`config.mk`:
```
export PLATFORM = ihp-sg13g2
export DESIGN_NAME = block_slide_animator
export DESIGN_NICKNAME = d
export VERILOG_FILES = /design/src/rtl/block_slide_animator.sv
export SDC_FILE = /design/constraint.sdc
export NUM_CORES = 1
export LEC_CHECK = 0
export CAP_MARGIN = 40
export CORE_MARGIN = 20
export CORE_UTILIZATION = 45
export CTS_BUF_LIST = sg13g2_buf_4 sg13g2_buf_8
export DETAILED_ROUTE_END_ITERATION = 8
export DONT_BUFFER_PORTS = 1
export PLACE_DENSITY_LB_ADDON = 0.05
export SYNTH_ARGS = -nofsm -noshare
export SYNTH_HDL_FRONTEND = slang
export SYNTH_SLANG_ARGS = --single-unit
```
`constraint.sdc`:
```
create_clock -name clock -period 1.7 [get_ports clock]
set_clock_uncertainty 0.05 [all_clocks]
set_input_delay 0 -clock clock [delete_from_list [all_inputs] [get_ports clock]]
set_output_delay 0 -clock clock [all_outputs]
set_load 0.005 [all_outputs]
```
`src/rtl/block_slide_animator.sv`:
```
// block_slide_animator
// Slides a rectangular scenery block up or down by STEP_PX pixels per
// frame tick, streaming a BLK_W x (BLK_H+STEP_PX) redraw window one pixel
// per cycle and restoring the background in the rows the block vacated.
// The step position survives between runs so a block can rise and later sink.
// Optional feature macro: ANIM_CHAR_CARRY_EN -- adds the SPRITE hand-off
// state in which an external sprite drawer redraws the riding character.
module block_slide_animator #(
  parameter int BLK_W     = 20,
  parameter int BLK_H     = 23,
  parameter int ORIGIN_X  = 116,
  parameter int ORIGIN_Y  = 152,
  parameter int STEP_PX   = 3,
  parameter int NUM_STEPS = 25
) (
  input  logic       clock,
  input  logic       reset,
  input  logic       start,
  input  logic       dir,
  input  logic       frame_tick,
  input  logic [7:0] char_y,
  output logic [4:0] blk_rd_x,
  output logic [4:0] blk_rd_y,
  input  logic [2:0] blk_color,
  input  logic       blk_opaque,
  output logic [8:0] bg_rd_x,
  output logic [7:0] bg_rd_y,
  input  logic [2:0] bg_color,
  output logic       plot,
  output logic [8:0] vga_x,
  output logic [7:0] vga_y,
  output logic [2:0] vga_color,
  output logic       spr_req,
  output logic [7:0] spr_y,
  input  logic       spr_done,
  output logic [4:0] step,
  output logic       busy,
  output logic       done
);

  localparam int         WIN_H    = BLK_H + STEP_PX;
  localparam logic [7:0] STEP8    = 8'(STEP_PX);
  localparam logic [7:0] ORG_Y8   = 8'(ORIGIN_Y);
  localparam logic [8:0] ORG_X9   = 9'(ORIGIN_X);
  localparam logic [4:0] STEP_MAX = 5'(NUM_STEPS);
  localparam logic [4:0] X_LAST   = 5'(BLK_W - 1);
  localparam logic [5:0] Y_LAST   = 6'(WIN_H - 1);
  localparam logic [5:0] Y_BLK    = 6'(BLK_H);
  localparam logic [5:0] Y_STEP   = 6'(STEP_PX);

  typedef enum logic [2:0] {
    ST_IDLE   = 3'd0,
    ST_CHECK  = 3'd1,
    ST_DRAW   = 3'd2,
    ST_SPRITE = 3'd3,
    ST_WAIT   = 3'd4,
    ST_DONE   = 3'd5
  } state_t;

  state_t     state_r, state_s;
  logic [4:0] step_r;
  logic       dir_r;
  logic [4:0] x_r;
  logic [5:0] y_r;
  logic       addr_vld_r;
  logic       plot_r;
  logic [8:0] vga_x_r;
  logic [7:0] vga_y_r;
  logic       in_blk_r;

  logic [7:0] step_px_s;
  logic [7:0] win_top_s;
  logic       at_limit_s;
  logic       in_blk_s;
  logic [5:0] loc_y_s;

  // Window geometry: going down, the window starts at the old (higher) top,
  // so vacated rows come first; going up they trail the block.
  always_comb begin
    step_px_s = {3'd0, step_r} * STEP8;
    if (dir_r) begin
      win_top_s  = ORG_Y8 - step_px_s - STEP8;
      at_limit_s = (step_r == 5'd0);
      in_blk_s   = (y_r >= Y_STEP);
      loc_y_s    = y_r - Y_STEP;
    end else begin
      win_top_s  = ORG_Y8 - step_px_s;
      at_limit_s = (step_r == STEP_MAX);
      in_blk_s   = (y_r < Y_BLK);
      loc_y_s    = y_r;
    end
  end

  // ROM addressing from the raster counters; vacated rows park the block ROM at row 0.
  always_comb begin
    blk_rd_x = x_r;
    bg_rd_x  = ORG_X9 + {4'd0, x_r};
    bg_rd_y  = win_top_s + {2'd0, y_r};
    if (in_blk_s) begin
      blk_rd_y = loc_y_s[4:0];
    end else begin
      blk_rd_y = 5'd0;
    end
  end

  // State register.
  always_ff @(posedge clock) begin
    if (reset) begin
      state_r <= ST_IDLE;
    end else begin
      state_r <= state_s;
    end
  end

  // Next-state logic; dropping start abandons any state for IDLE.
  always_comb begin
    state_s = state_r;
    if ((state_r != ST_IDLE) && !start) begin
      state_s = ST_IDLE;
    end else begin
      case (state_r)
        ST_IDLE: begin
          if (start) state_s = ST_CHECK;
          else       state_s = ST_IDLE;
        end
        ST_CHECK: begin
          if (at_limit_s) state_s = ST_DONE;
          else            state_s = ST_DRAW;
        end
        ST_DRAW: begin
          if (addr_vld_r) begin
            state_s = ST_DRAW;
          end else begin
`ifdef ANIM_CHAR_CARRY_EN
            state_s = ST_SPRITE;
`else
            state_s = ST_WAIT;
`endif
          end
        end
`ifdef ANIM_CHAR_CARRY_EN
        ST_SPRITE: begin
          if (spr_done) state_s = ST_WAIT;
          else          state_s = ST_SPRITE;
        end
`endif
        ST_WAIT: begin
          if (frame_tick) state_s = ST_CHECK;
          else            state_s = ST_WAIT;
        end
        ST_DONE: state_s = ST_DONE;
        default: state_s = ST_IDLE;
      endcase
    end
  end

  // Status outputs decoded from the current state.
  always_comb begin
    case (state_r)
      ST_CHECK, ST_DRAW, ST_SPRITE, ST_WAIT: begin
        busy = 1'b1;
        done = 1'b0;
      end
      ST_DONE: begin
        busy = 1'b0;
        done = 1'b1;
      end
      default: begin
        busy = 1'b0;
        done = 1'b0;
      end
    endcase
`ifdef ANIM_CHAR_CARRY_EN
    spr_req = (state_r == ST_SPRITE);
`else
    spr_req = 1'b0;
`endif
  end

`ifndef ANIM_CHAR_CARRY_EN
  logic unused_s;
  assign unused_s = spr_done;
`endif

  // Step update, raster counters and the one-stage pixel pipeline.
  always_ff @(posedge clock) begin
    if (reset) begin
      step_r     <= 5'd0;
      dir_r      <= 1'b0;
      x_r        <= 5'd0;
      y_r        <= 6'd0;
      addr_vld_r <= 1'b0;
      plot_r     <= 1'b0;
      vga_x_r    <= 9'd0;
      vga_y_r    <= 8'd0;
      in_blk_r   <= 1'b0;
    end else begin
      plot_r <= 1'b0;
      case (state_r)
        ST_IDLE: begin
          if (start) dir_r <= dir;
        end
        ST_CHECK: begin
          if (start && !at_limit_s) begin
            step_r     <= dir_r ? (step_r - 5'd1) : (step_r + 5'd1);
            x_r        <= 5'd0;
            y_r        <= 6'd0;
            addr_vld_r <= 1'b1;
          end
        end
        ST_DRAW: begin
          if (start && addr_vld_r) begin
            plot_r   <= 1'b1;
            vga_x_r  <= bg_rd_x;
            vga_y_r  <= bg_rd_y;
            in_blk_r <= in_blk_s;
            if (x_r == X_LAST) begin
              x_r <= 5'd0;
              if (y_r == Y_LAST) addr_vld_r <= 1'b0;
              else               y_r <= y_r + 6'd1;
            end else begin
              x_r <= x_r + 5'd1;
            end
          end else begin
            addr_vld_r <= 1'b0;
          end
        end
        default: begin
        end
      endcase
    end
  end

  // Colour is chosen from ROM data that arrives alongside the registered strobe.
  always_comb begin
    if (plot_r) begin
      if (in_blk_r && blk_opaque) vga_color = blk_color;
      else                        vga_color = bg_color;
    end else begin
      vga_color = 3'd0;
    end
  end

  assign plot  = plot_r;
  assign vga_x = vga_x_r;
  assign vga_y = vga_y_r;
  assign step  = step_r;
  assign spr_y = char_y - ({3'd0, step_r} * STEP8);

endmodule
```
Word level (Yosys, flattened, before mapping)
Index checks and enable logic that the tools add are counted.

$add $sub $neg: 10. Multiply operators: 1. Div/mod/pow operators: 0. Order comparisons: 2. Equality and inequality tests: 14. Shift-type cells: 0. Muxes and demuxes: 30. Bitwise logic cells: 1. Reduce and logical (&&, ||, !) cells: 19.

Operator list (count): 5-bit two-way mux (6); 6-bit two-way mux (4); 3-bit two-way mux (5); 3-bit one-hot mux with 5 select lines (1); 6-bit one-hot mux with 2 select lines (1); 5-bit by 1-bit adder with 5-bit output, second input constant (2); 5-bit equality test, second input constant (2); 1-bit two-way mux (10); 5-bit one-hot mux with 2 select lines (1); 7-bit by 5-bit adder with 8-bit output, first input constant (1); 8-bit by 6-bit adder with 8-bit output (1); 8-bit two-way mux (1); 2-bit != test, second input constant (4); 8-bit by 2-bit subtractor with 8-bit output, second input constant (1); 8-bit by 7-bit subtractor with 8-bit output (1); 8-bit by 7-bit subtractor with 8-bit output, first input constant (1); 5-bit by 2-bit multiplier with 7-bit output, second input constant (1); 6-bit by 1-bit adder with 6-bit output, second input constant (1); 3-bit by 2-bit equality test with 1-bit output, second input constant (2); 3-bit equality test, second input constant (2); 6-bit by 5-bit equality test with 1-bit output, second input constant (1); 6-bit by 2-bit greater-or-equal comparator with 1-bit output, second input constant (1); 6-bit by 5-bit less-than comparator with 1-bit output, second input constant (1); 3-bit != test, second input constant (2); other kinds (17) (24).

Register bits after elaboration: 40. Bits in latches: 0. Memory bits (writable): 0. Memory bits (read-only): 0. Input port bits: 21. Output and inout port bits: 64. Memories: 0.

Depth between registers and ports, before layout
Gate-level depths: netlist of the first run.

Depth in word-level cells: 6. Depth in mapped cells: 11. Depth with buffers taken out: 8.

Worst setup path after synthesis of the first run
No wires, ideal clock.

Path type: reg2reg. Start: register step_r[0] (netlist: step[0]). End: register vga_y_r[5] (netlist: vga_y[5]). Library setup time: 0.119 ns. Data arrival time: 1.442 ns. Required time: 1.531 ns. Setup slack: 0.089 ns. Stages on the path, launching flop included: 11. Clock period less this slack: 1.611 ns. Cells stage by stage: dfrbpq_1 buf_16 buf_16 o21ai_1 a221oi_1 a21oi_1 o21ai_1 nand2_2 a221oi_1 nand4_1 a21o_1.

Cells in the longest elaborated chain, start to end: 5.

Ends and longest elaborated chain: start: declaration (line 61) `logic [4:0] step_r;`; start signal: assignment (line 205) `step_r <= dir_r ? (step_r - 5'd1) : (step_r + 5'd1);`; 5-bit by 2-bit multiplier with 7-bit output (*) (line 80) `step_px_s = {3'd0, step_r} * STEP8;`; 8-bit by 7-bit subtractor with 8-bit output (*) (line 82, 87); 8-bit by 2-bit subtractor with 8-bit output (line 82) `win_top_s = ORG_Y8 - step_px_s - STEP8;`; 8-bit two-way mux (*) (line 81) `if (dir_r) begin`; 8-bit by 6-bit adder with 8-bit output (*) (line 98) `bg_rd_y = win_top_s + {2'd0, y_r};`; net bg_rd_y[5] (line 27) `output logic [7:0] bg_rd_y,`; end signal: assignment (line 215) `vga_y_r <= bg_rd_y;`; end: declaration (line 68) `logic [7:0] vga_y_r;`.

Mark *: on every way through the listed nets, which the timed path passes. The rest lies on a longest branch. A chain may end at the register's enable or synchronous reset.

Worst setup path in the final report of the first run
Start: register step_r[0] (netlist: step[0]). End: output bg_rd_y[5].

Cells in the longest elaborated chain, start to end: 5.

Ends and longest elaborated chain (line): 5-bit by 2-bit multiplier with 7-bit output (*) (80); 8-bit by 7-bit subtractor with 8-bit output (*) (82, 87); 8-bit by 2-bit subtractor with 8-bit output (82); 8-bit two-way mux (*) (81); 8-bit by 6-bit adder with 8-bit output (*) (98); end: declaration (27).

Mark *: on every way between the ends. The rest lies on a longest branch, timed or not.

==> results.py, run 1 <==
metrics = {
    "outcome": {
        "status": "finished, violations left",
        "violations": "setup timing",
    },
    "clocking": {
        "clk_latency_ps": 240,
        "root_buffer": "buf_4",
        "cts_tree": "done",
        "cts.sinks": 38,
        "clk_pin_slew_ps": 50,
        "htree_levels": 3,
        "cts_buffer_depth": 2,
        "cts_made_buffers": 9,
    },
    "global_route": {
        "grt_max_degree": 33,
        "overflow": 0,
        "grt_pass1_vias": 3096,
        "grt_pass1_wl_um": 20510,
        "track_usage_pct": 7.609,
        "antenna_found_initial": 0,
    },
    "power": {
        "leakage_nw": 365.2,
        "p_per_area_nw_per_um2": 279.0,
        "vdd_ir_drop_max_mv": 3.888,
    },
    "timing": {
        "worstMarginPinSlew_ps": 259.1,
        "setup_slack_ps": -47.74,
        "fmax_ghz": 0.5722,
        "timing.final.hold_violations": 0,
        "slew_headroom_pct": 89.67,
        "tns_ps": -196.4,
        "setup_viol": 5,
        "drv_fanout": 0,
        "period_share_pct": 102.8,
        "finalCriticalPeriod_ps": 1748,
        "grt_setup_unrepaired": "true",
        "slew_violations": 0,
    },
    "synth": {
        "synth_top_area_cell": "dfrbpq_1",
        "ys_top_cells_by_area": "dfrbpq_1 (32%), xnor2_1 (9.3%), a21oi_1 (6.3%)",
        "netlist_area_um2": 5779,
        "netlist.area_leader.share_pct": 32.21,
        "synth_flop_cell": "dfrbpq_1",
        "ys_seq_area_share_pct": 32.21,
        "postSynthCellCount": 435,
        "yosysUniqueCellTypes": 34,
        "yosysWarnings": 1,
        "synth_seq_cells": 38,
        "avgSynthCellArea_um2": 13.28,
    },
    "die": {
        "fp-row-count": 29,
        "core_um2": 12370,
        "tap_cells": 0,
        "dieArea_um2": 23510,
        "die_w_um": 153.3,
        "io_pins": 85,
        "initial_utilization_pct": 46.74,
        "die_h_um": 153.3,
    },
    "final_layout": {
        "layout_commonest_cell": "buf_1",
        "drive_gt1_share_pct": 10.46,
        "diodes": 0,
        "final_cell_mix": "buf_1 (91), nor2_1 (45), nand2_1 (40)",
        "final_cells": 564,
        "syn_to_final_growth_pct": 18.46,
        "fin_nets": 585,
        "utilization_pct": 55.36,
    },
    "placement": {
        "port-buffer-count": 0,
        "gp_congestion": 0.5484,
        "pre_cts_slack_ps": 33.97,
        "placedCellCount": 501,
        "hpwl_um": 9927,
    },
    "routing": {
        "vias": 3161,
        "drt-total-wl_um": 13340,
        "drtAntennaViolNets": 0,
        "wl_per_cell_um": 23.66,
        "first_pass_iters": 4,
        "drt-vias-per-instance": 5.605,
        "drt_iter0_drc": 170,
        "drc": 0,
    },
    "critical_path": {
        "critPathMaxFanout": 5,
        "worstPathArrival_ps": 1700,
        "cp.buffers_inverters": 5,
        "critical-path-top-delay-family": "buffers and inverters",
        "worst_path_max_delay_cell": "dfrbpq_2",
        "crit_type": "flop to output pin",
        "end_kind": "output pin",
        "critPathLaunchType": "flop",
        "crit_chain": "buf_8, buf_2, buf_8, o21ai_1, nand3_1, nand3_1, o21ai_1, buf_1, nor3_1, a221oi_1, nand4_1, buf_2",
        "critPathMaxStageDelay_ps": 210,
        "cp.required_ps": 1650,
    },
    "worst_hold_path": {
        "worstHoldPathType": "primary input to output pin",
    },
    "flow_run": {
        "cap_violations": 0,
    },
}
## synth_stat cells, types with 3 or more instances
cell,count
mux2_1,6
inv_1,18
buf_2,7
and2_1,18
a221oi_1,8
nor2_1,48
dfrbpq_1,38
xor2_1,6
a22oi_1,7
xnor2_1,37
buf_1,26
and3_1,6
o21ai_1,31
nor3_1,24
or2_1,6
a21oi_1,40
nand3_1,12
nor4_1,5
inv_2,3
nor2b_1,9
a21o_1,6
buf_4,4
nand2_1,43
buf_16,4
nand2b_1,10
nand4_1,5
## layer usage
| layer | vias to the layer above | wire, µm | part of all wire, % | track usage (%) |
|---|---|---|---|---|
| Metal5 | - | 0 | 0 | 0 |
| Metal4 | 0 | 326 | 2.4 | 0 |
| Metal3 | 52 | 5937 | 44 | 12.16 |
| Metal2 | 1412 | 7078 | 53 | 19.09 |
| Metal1 | 1697 | - | - | - |
## repair_timing
action                                 in CTS  in global routing
gates resized for setup                    17                 26
pin swaps                                  19                 35
hold buffers                                4                  0
setup endpoints to repair                   6                 20
endpoints found under the hold margin      38                  0
setup buffers                              25                 22
## state kept, by name (all words and copies together) (netlist names)
name / flops
dir_r: 1
vga_x: 7
y_r: 6
step: 5
state_r: 3
plot: 1
vga_y: 8
in_blk_r: 1
addr_vld_r: 1
blk_rd_x: 5
## report_power, final
part / switching, mW / internal (mW)
combinational: 0.138 / 0.112
clock: 0.229 / 0.198
sequential: 0.0112 / 1.22
total: 0.378 / 1.53
## cell families (layout without fill, tap and decap cells)
kind of cell / count (synthesis) / after routing / share of synthesized area [%]
other: 2 / 41 / 0.2512
buffers and inverters: 62 / 152 / 10.58
and+or+nand+nor: 192 / 192 / 28.48
muxes: 6 / 6 / 1.884
DFF: 38 / 38 / 32.21
AOI/OAI and AO/OA: 92 / 92 / 15.79
xor gates and xnor gates: 43 / 43 / 10.80
## worst paths after layout
check / from / to / slack, ps / depth (start not counted)
min reg2reg: in_blk_r / in_blk_r / 260 / 2
max reg2reg: step[0] / vga_y[5] / -20 / 13
max: step[0] / bg_rd_y[5] / -50 / 12
min: char_y[0] / spr_y[0] / 8 / 1
## final cells by class
cell class                      instances  area [µm²]
Clock buffer                            9       130.6
Clock inverter                          2       10.89
Fill cell                             758        5519
Inverter                               21       119.8
Multi-Input combinational cell        333        3358
Sequential cell                        38        1869
Tie cell                               41       297.6
Timing Repair Buffer                  120        1060
## per-stage QoR
stage | total power [mW] | instance area [µm²] | hold WS (ps)
after floorplan | 1.412 | 6062 | -1.513
after global placement | 1.440 | 6122 | 19.19
after detailed placement | 1.442 | 6122 | 20.07
after CTS | 1.901 | 6584 | 20.15
after global routing | 1.996 | 6846 | 14.04
final | 1.910 | 6846 | 8.233
Note: power is estimated with default switching activity, not from simulation.
==> inputs of run 2 (changes only) <==
--- a/config.mk
+++ b/config.mk
@@ -11,6 +11,8 @@
 export CTS_BUF_LIST = sg13g2_buf_4 sg13g2_buf_8
 export DETAILED_ROUTE_END_ITERATION = 8
 export DONT_BUFFER_PORTS = 1
+export GPL_ROUTABILITY_DRIVEN = 0
+export MAX_ROUTING_LAYER = Metal4
 export PLACE_DENSITY_LB_ADDON = 0.05
 export SYNTH_ARGS = -nofsm -noshare
 export SYNTH_HDL_FRONTEND = slang
==> run 2 against run 1 <==
Net effect: routed wire length barely moved; register-to-register slack got worse by 20 ps; the run still ends with setup timing unresolved; clock power barely moved; core utilization rose by 0.16 points; die area did not move; highest routed layer unchanged; final area rose by 0.29%; critical path depth did not move; sequential power barely moved; worst hold slack barely moved.
==> results.py, run 2 (synthesis results as in run 1) <==
metrics = {
    "critical_path": {
        "worstPathArrival_ps": 1710,
        "cp.depth": 12,
        "critPathLaunchType": "flop",
        "crit_start": "step[0]",
        "worst_path_max_delay_cell": "dfrbpq_2",
        "crit_end": "bg_rd_y[5]",
        "rr_worst_depth": 13,
        "r2r-start": "step[0]",
        "rr_endpoint": "vga_y[5]",
        "critPathMaxStageDelay_ps": 220,
        "cp.required_ps": 1650,
        "crit_chain": "buf_8, buf_2, buf_8, o21ai_1, nand3_1, nand3_1, o21ai_1, buf_1, nor3_1, a221oi_1, nand4_1, buf_2",
        "r2r_slack_ps": -40,
        "critical-path-top-delay-family": "buffers and inverters",
        "critPathMaxFanout": 5,
        "crit_type": "flop to output pin",
        "end_kind": "output pin",
        "cp.buffers_inverters": 5,
    },
    "final_layout": {
        "syn_to_final_growth_pct": 18.81,
        "final_cell_mix": "buf_1 (91), nor2_1 (45), nand2_1 (39)",
        "largest_reg_flops": 8,
        "drive_gt1_share_pct": 10.99,
        "layout_commonest_cell": "buf_1",
        "final_cells": 564,
        "fin_nets": 585,
        "diodes": 0,
    },
    "routing": {
        "vias": 3194,
        "drc": 0,
        "drtAntennaViolNets": 0,
        "drt-total-wl_um": 13340,
        "drt_iter0_drc": 145,
        "first_pass_iters": 4,
        "wl_per_cell_um": 23.65,
        "drt-vias-per-instance": 5.663,
    },
    "clocking": {
        "cts.sinks": 38,
        "cts_buffer_depth": 2,
        "cts_made_buffers": 9,
        "clk_latency_ps": 240,
        "htree_levels": 3,
        "root_buffer": "buf_4",
        "cts_tree": "done",
        "clk_pin_slew_ps": 50,
    },
    "die": {
        "fp-row-count": 29,
        "die_h_um": 153.3,
        "core_um2": 12370,
        "io_pins": 85,
        "tap_cells": 0,
        "dieArea_um2": 23510,
        "die_w_um": 153.3,
        "initial_utilization_pct": 46.74,
    },
    "power": {
        "power_frac_comb_pct": 13.1,
        "switching_share_pct": 19.74,
        "switchingPower_uw": 376.9,
        "p_int_mw": 1.532,
        "vdd_ir_drop_max_mv": 3.438,
        "leakage_nw": 365.0,
        "p_per_area_nw_per_um2": 278.1,
        "p_clk_share_pct": 22.3,
        "pwr-share-seq_pct": 64.6,
    },
    "placement": {
        "port-buffer-count": 0,
        "hpwl_um": 9927,
        "placedCellCount": 501,
    },
    "outcome": {
        "violations": "setup timing",
        "status": "finished, violations left",
    },
    "timing": {
        "drv_fanout": 0,
        "setup_slack_ps": -62.31,
        "slew_headroom_pct": 88.72,
        "worstMarginPinSlew_ps": 282.8,
        "finalCriticalPeriod_ps": 1762,
        "timing.final.hold_violations": 0,
        "setup_viol": 5,
        "finalHoldWorstSlack_ps": 7.936,
        "grt_setup_unrepaired": "true",
        "fmax_ghz": 0.5674,
        "slew_violations": 0,
        "period_share_pct": 103.7,
    },
    "flow_run": {
        "cap_violations": 0,
    },
    "worst_hold_path": {
        "worstHoldStart": "char_y[0]",
        "worstHoldPathType": "primary input to output pin",
    },
    "global_route": {
        "track_usage_pct": 10.56,
        "overflow": 0,
        "grt_pass1_wl_um": 20590,
        "antenna_found_initial": 0,
        "grt_max_degree": 33,
        "grt_pass1_vias": 3110,
    },
}
## run 2: cell count changes in the layout (fill, tap and decap cells not counted)
cell and change:
buf_8 +1, nand2_1 -1, inv_2 +1, buf_4 -1, a21oi_2 +1, inv_1 -1
a21oi_1 -1, nand2_2 +1
## run 2: per-stage QoR
stage	utilization [%]	cell area (µm²)	setup TNS (ps)	power (mW)	setup slack, ps
2_1_floorplan	-	6062	0	1.412	88.62
3_3_place_gp	49.51	6122	0	1.440	40.44
3_5_place_dp	49.51	6122	0	1.442	33.97
4_1_cts	53.25	6584	-157.4	1.901	-46.63
5_1_grt	55.52	6866	-1845	1.997	-228.8
6_report	55.52	6866	-247.3	1.909	-62.31
## run 2: final cells by class
type,instances,area [µm²]
Fill cell,756,5499
Clock buffer,9,130.6
Sequential cell,38,1869
Tie cell,41,297.6
Inverter,21,121.6
Timing Repair Buffer,120,1069
Multi-Input combinational cell,333,3368
Clock inverter,2,10.89
## run 2: worst min path at each step
stage | cells past startpoint | end
detailed placement | 1 | spr_y[0]
CTS | 1 | spr_y[0]
global route | 4 | state_r[2]
global placement | 1 | vga_x[1]
finish | 1 | spr_y[0]
floorplan | 1 | spr_y[0]
## run 2: per-layer routing
metal   wire [µm]  share of wire (%)  vias up  GRT usage, %
Metal5          0                  0        -             -
Metal4        415                3.1        0             0
Metal3       5939                 45       64         12.39
Metal2       6981                 52     1432         18.74
Metal1          -                  -     1698             -
## run 2: worst reg2reg max path, stage delays in order (launching register included)
cell and delay, ps:
dfrbpq_2 220, buf_8 90, buf_2 90, buf_8 70, o21ai_1 80, nand3_1 60
nand3_1 100, o21ai_1 170, buf_1 110, nor3_1 40, a221oi_1 160, nand4_1 170
buf_2 120, a21o_1 100
## run 2: power groups by stage
stage          Combinational (mW)  Clock (mW)  Sequential (mW)
3_5_place_dp                0.193           0             1.25
6_report                    0.251       0.425             1.23
3_3_place_gp                0.191           0             1.25
4_1_cts                     0.229       0.439             1.23
2_1_floorplan               0.171           0             1.24
5_1_grt                     0.281       0.483             1.23
## run 2: what timing repair did
| action | in CTS | in global routing |
|---|---|---|
| gates resized for setup | 17 | 28 |
| pin swaps | 19 | 36 |
| setup endpoints to repair | 6 | 19 |
| setup buffers | 25 | 22 |
| hold buffers | 4 | 0 |
| hold endpoints to repair | 38 | 0 |
==> inputs of run 3 (changes only) <==
==> constraint.sdc (replaced) <==
create_clock -name clock -period 1.84 [get_ports clock]
set_clock_uncertainty 0.05 [all_clocks]
set_input_delay 0 -clock clock [delete_from_list [all_inputs] [get_ports clock]]
set_output_delay 0 -clock clock [all_outputs]
set_load 0.005 [all_outputs]
==> run 3 against run 2 <==
Net effect: the run now ends clean; cell count is 6.7% lower; non-clock buffer count is 38 lower; critical endpoint is now spr_y[6]; core utilization is 2.9 points lower; total power is 8.5% lower; worst hold slack hardly changed; critical path depth is 1 lower; first-iteration DRC count is 5.5% lower; sequential power is 7% lower; final area is 5.2% lower; clock-buffer cell count stayed put; register-to-register slack better by 140 ps.
==> results.py, run 3 (synthesis results as in run 1) <==
metrics = {
    "outcome": {
        "status": "finished clean",
    },
    "routing": {
        "first_pass_iters": 4,
        "drtAntennaViolNets": 0,
        "drt-vias-per-instance": 5.743,
        "drt_iter0_drc": 137,
        "wl_per_cell_um": 24.84,
        "drt-total-wl_um": 13070,
        "vias": 3021,
        "drc": 0,
    },
    "global_route": {
        "grt_max_degree": 33,
        "track_usage_pct": 10.30,
        "overflow": 0,
        "antenna_found_initial": 0,
        "grt_pass1_vias": 2999,
        "top_usage_layer": "Metal2",
        "grt.metal2_usage_pct": 18.16,
        "globalRoutemetal4Util_pct": 0,
        "metal3_usage_pct": 12.18,
        "grt_pass1_wl_um": 19880,
    },
    "final_layout": {
        "layout_commonest_cell": "buf_1",
        "final_cells": 526,
        "syn_to_final_growth_pct": 12.68,
        "largest_reg_flops": 8,
        "drive_gt1_share_pct": 7.985,
        "final_cell_mix": "buf_1 (59), nor2_1 (47), nand2_1 (43)",
        "fin_nets": 547,
        "diodes": 0,
    },
    "clocking": {
        "clk_latency_ps": 240,
        "cts_tree": "done",
        "cts.sinks": 38,
        "htree_levels": 3,
        "cts_made_buffers": 9,
        "clk_pin_slew_ps": 50,
        "root_buffer": "buf_4",
        "cts_buffer_depth": 2,
    },
    "placement": {
        "placedCellCount": 479,
        "hpwl_um": 9891,
        "pre_cts_slack_ps": 104.7,
        "port-buffer-count": 0,
    },
    "timing": {
        "drv_fanout": 0,
        "grt_setup_unrepaired": "true",
        "finalCriticalPeriod_ps": 1762,
        "fmax_ghz": 0.5674,
        "setup_slack_ps": 77.57,
        "setup_viol": 0,
        "slew_headroom_pct": 89.47,
        "period_share_pct": 95.78,
        "finalHoldWorstSlack_ps": 7.912,
        "worstMarginPinSlew_ps": 264.1,
        "slew_violations": 0,
        "timing.final.hold_violations": 0,
    },
    "power": {
        "vdd_ir_drop_max_mv": 3.508,
        "p_per_area_nw_per_um2": 268.4,
        "total_power_mw": 1.748,
        "leakage_nw": 387.8,
    },
    "critical_path": {
        "critPathLaunchType": "flop",
        "end_kind": "output pin",
        "crit_type": "flop to output pin",
        "critPathMaxFanout": 6,
        "worstPathArrival_ps": 1710,
        "cp.required_ps": 1790,
    },
    "die": {
        "die_h_um": 153.3,
        "dieArea_um2": 23510,
        "tap_cells": 0,
        "io_pins": 85,
        "initial_utilization_pct": 46.74,
        "fp-row-count": 29,
        "die_w_um": 153.3,
        "core_um2": 12370,
    },
    "flow_run": {
        "cap_violations": 0,
    },
    "worst_hold_path": {
        "worstHoldPathType": "primary input to output pin",
    },
}
run 3: critical path, stage by stage, from the launching register on:
cell and delay (ps):
dfrbpq_2 210, buf_8 90, buf_16 70, xor2_1 100, a221oi_1 180, nand3_1 140, a221oi_1 180, buf_2 140
nor3_2 40, o21ai_1 110, buf_1 100, xnor2_1 120
run 3: path summary, 6_finish.rpt:
check,from,to,slack (ps),depth (start not counted)
setup / recovery,step[0],spr_y[6],80,11
hold / removal,char_y[0],spr_y[0],8,1
setup reg to reg,step[1],vga_y[5],100,13
hold reg to reg,in_blk_r,in_blk_r,260,2
run 3: metal layers:
metal,up-vias,wire [µm]
Metal2,1381,6961
Metal3,18,6029
Metal5,-,0
Metal1,1622,-
Metal4,0,74
run 3: metrics by stage:
stage	utilization [%]	cell area (µm²)	setup TNS, ps
final	52.66	6512	0
after global routing	52.66	6512	-242.0
after CTS	49.89	6169	0
after detailed placement	47.97	5931	0
after global placement	47.97	5931	0
after floorplan	-	6062	0
run 3: cell type report:
cell class / instances / area [µm²]
Fill cell: 746 / 5853
Multi-Input combinational cell: 333 / 3319
Sequential cell: 38 / 1869
Timing Repair Buffer: 82 / 765.7
Tie cell: 41 / 297.6
Clock buffer: 9 / 130.6
Inverter: 21 / 119.8
Clock inverter: 2 / 10.89
run 3: power breakdown:
group,internal [mW],switching [mW],total [mW]
clock,0.183,0.214,0.397
combinational,0.0907,0.122,0.213
sequential,1.13,0.00991,1.14
total,1.40,0.346,1.75
run 3: what timing repair did:
item,in CTS,in global routing
endpoints found under the hold margin,38,2
gates cloned,0,0
pin swaps,6,18
endpoints found under the setup margin,3,7
setup buffers,3,22
gates resized for setup,5,17
hold buffers,4,2
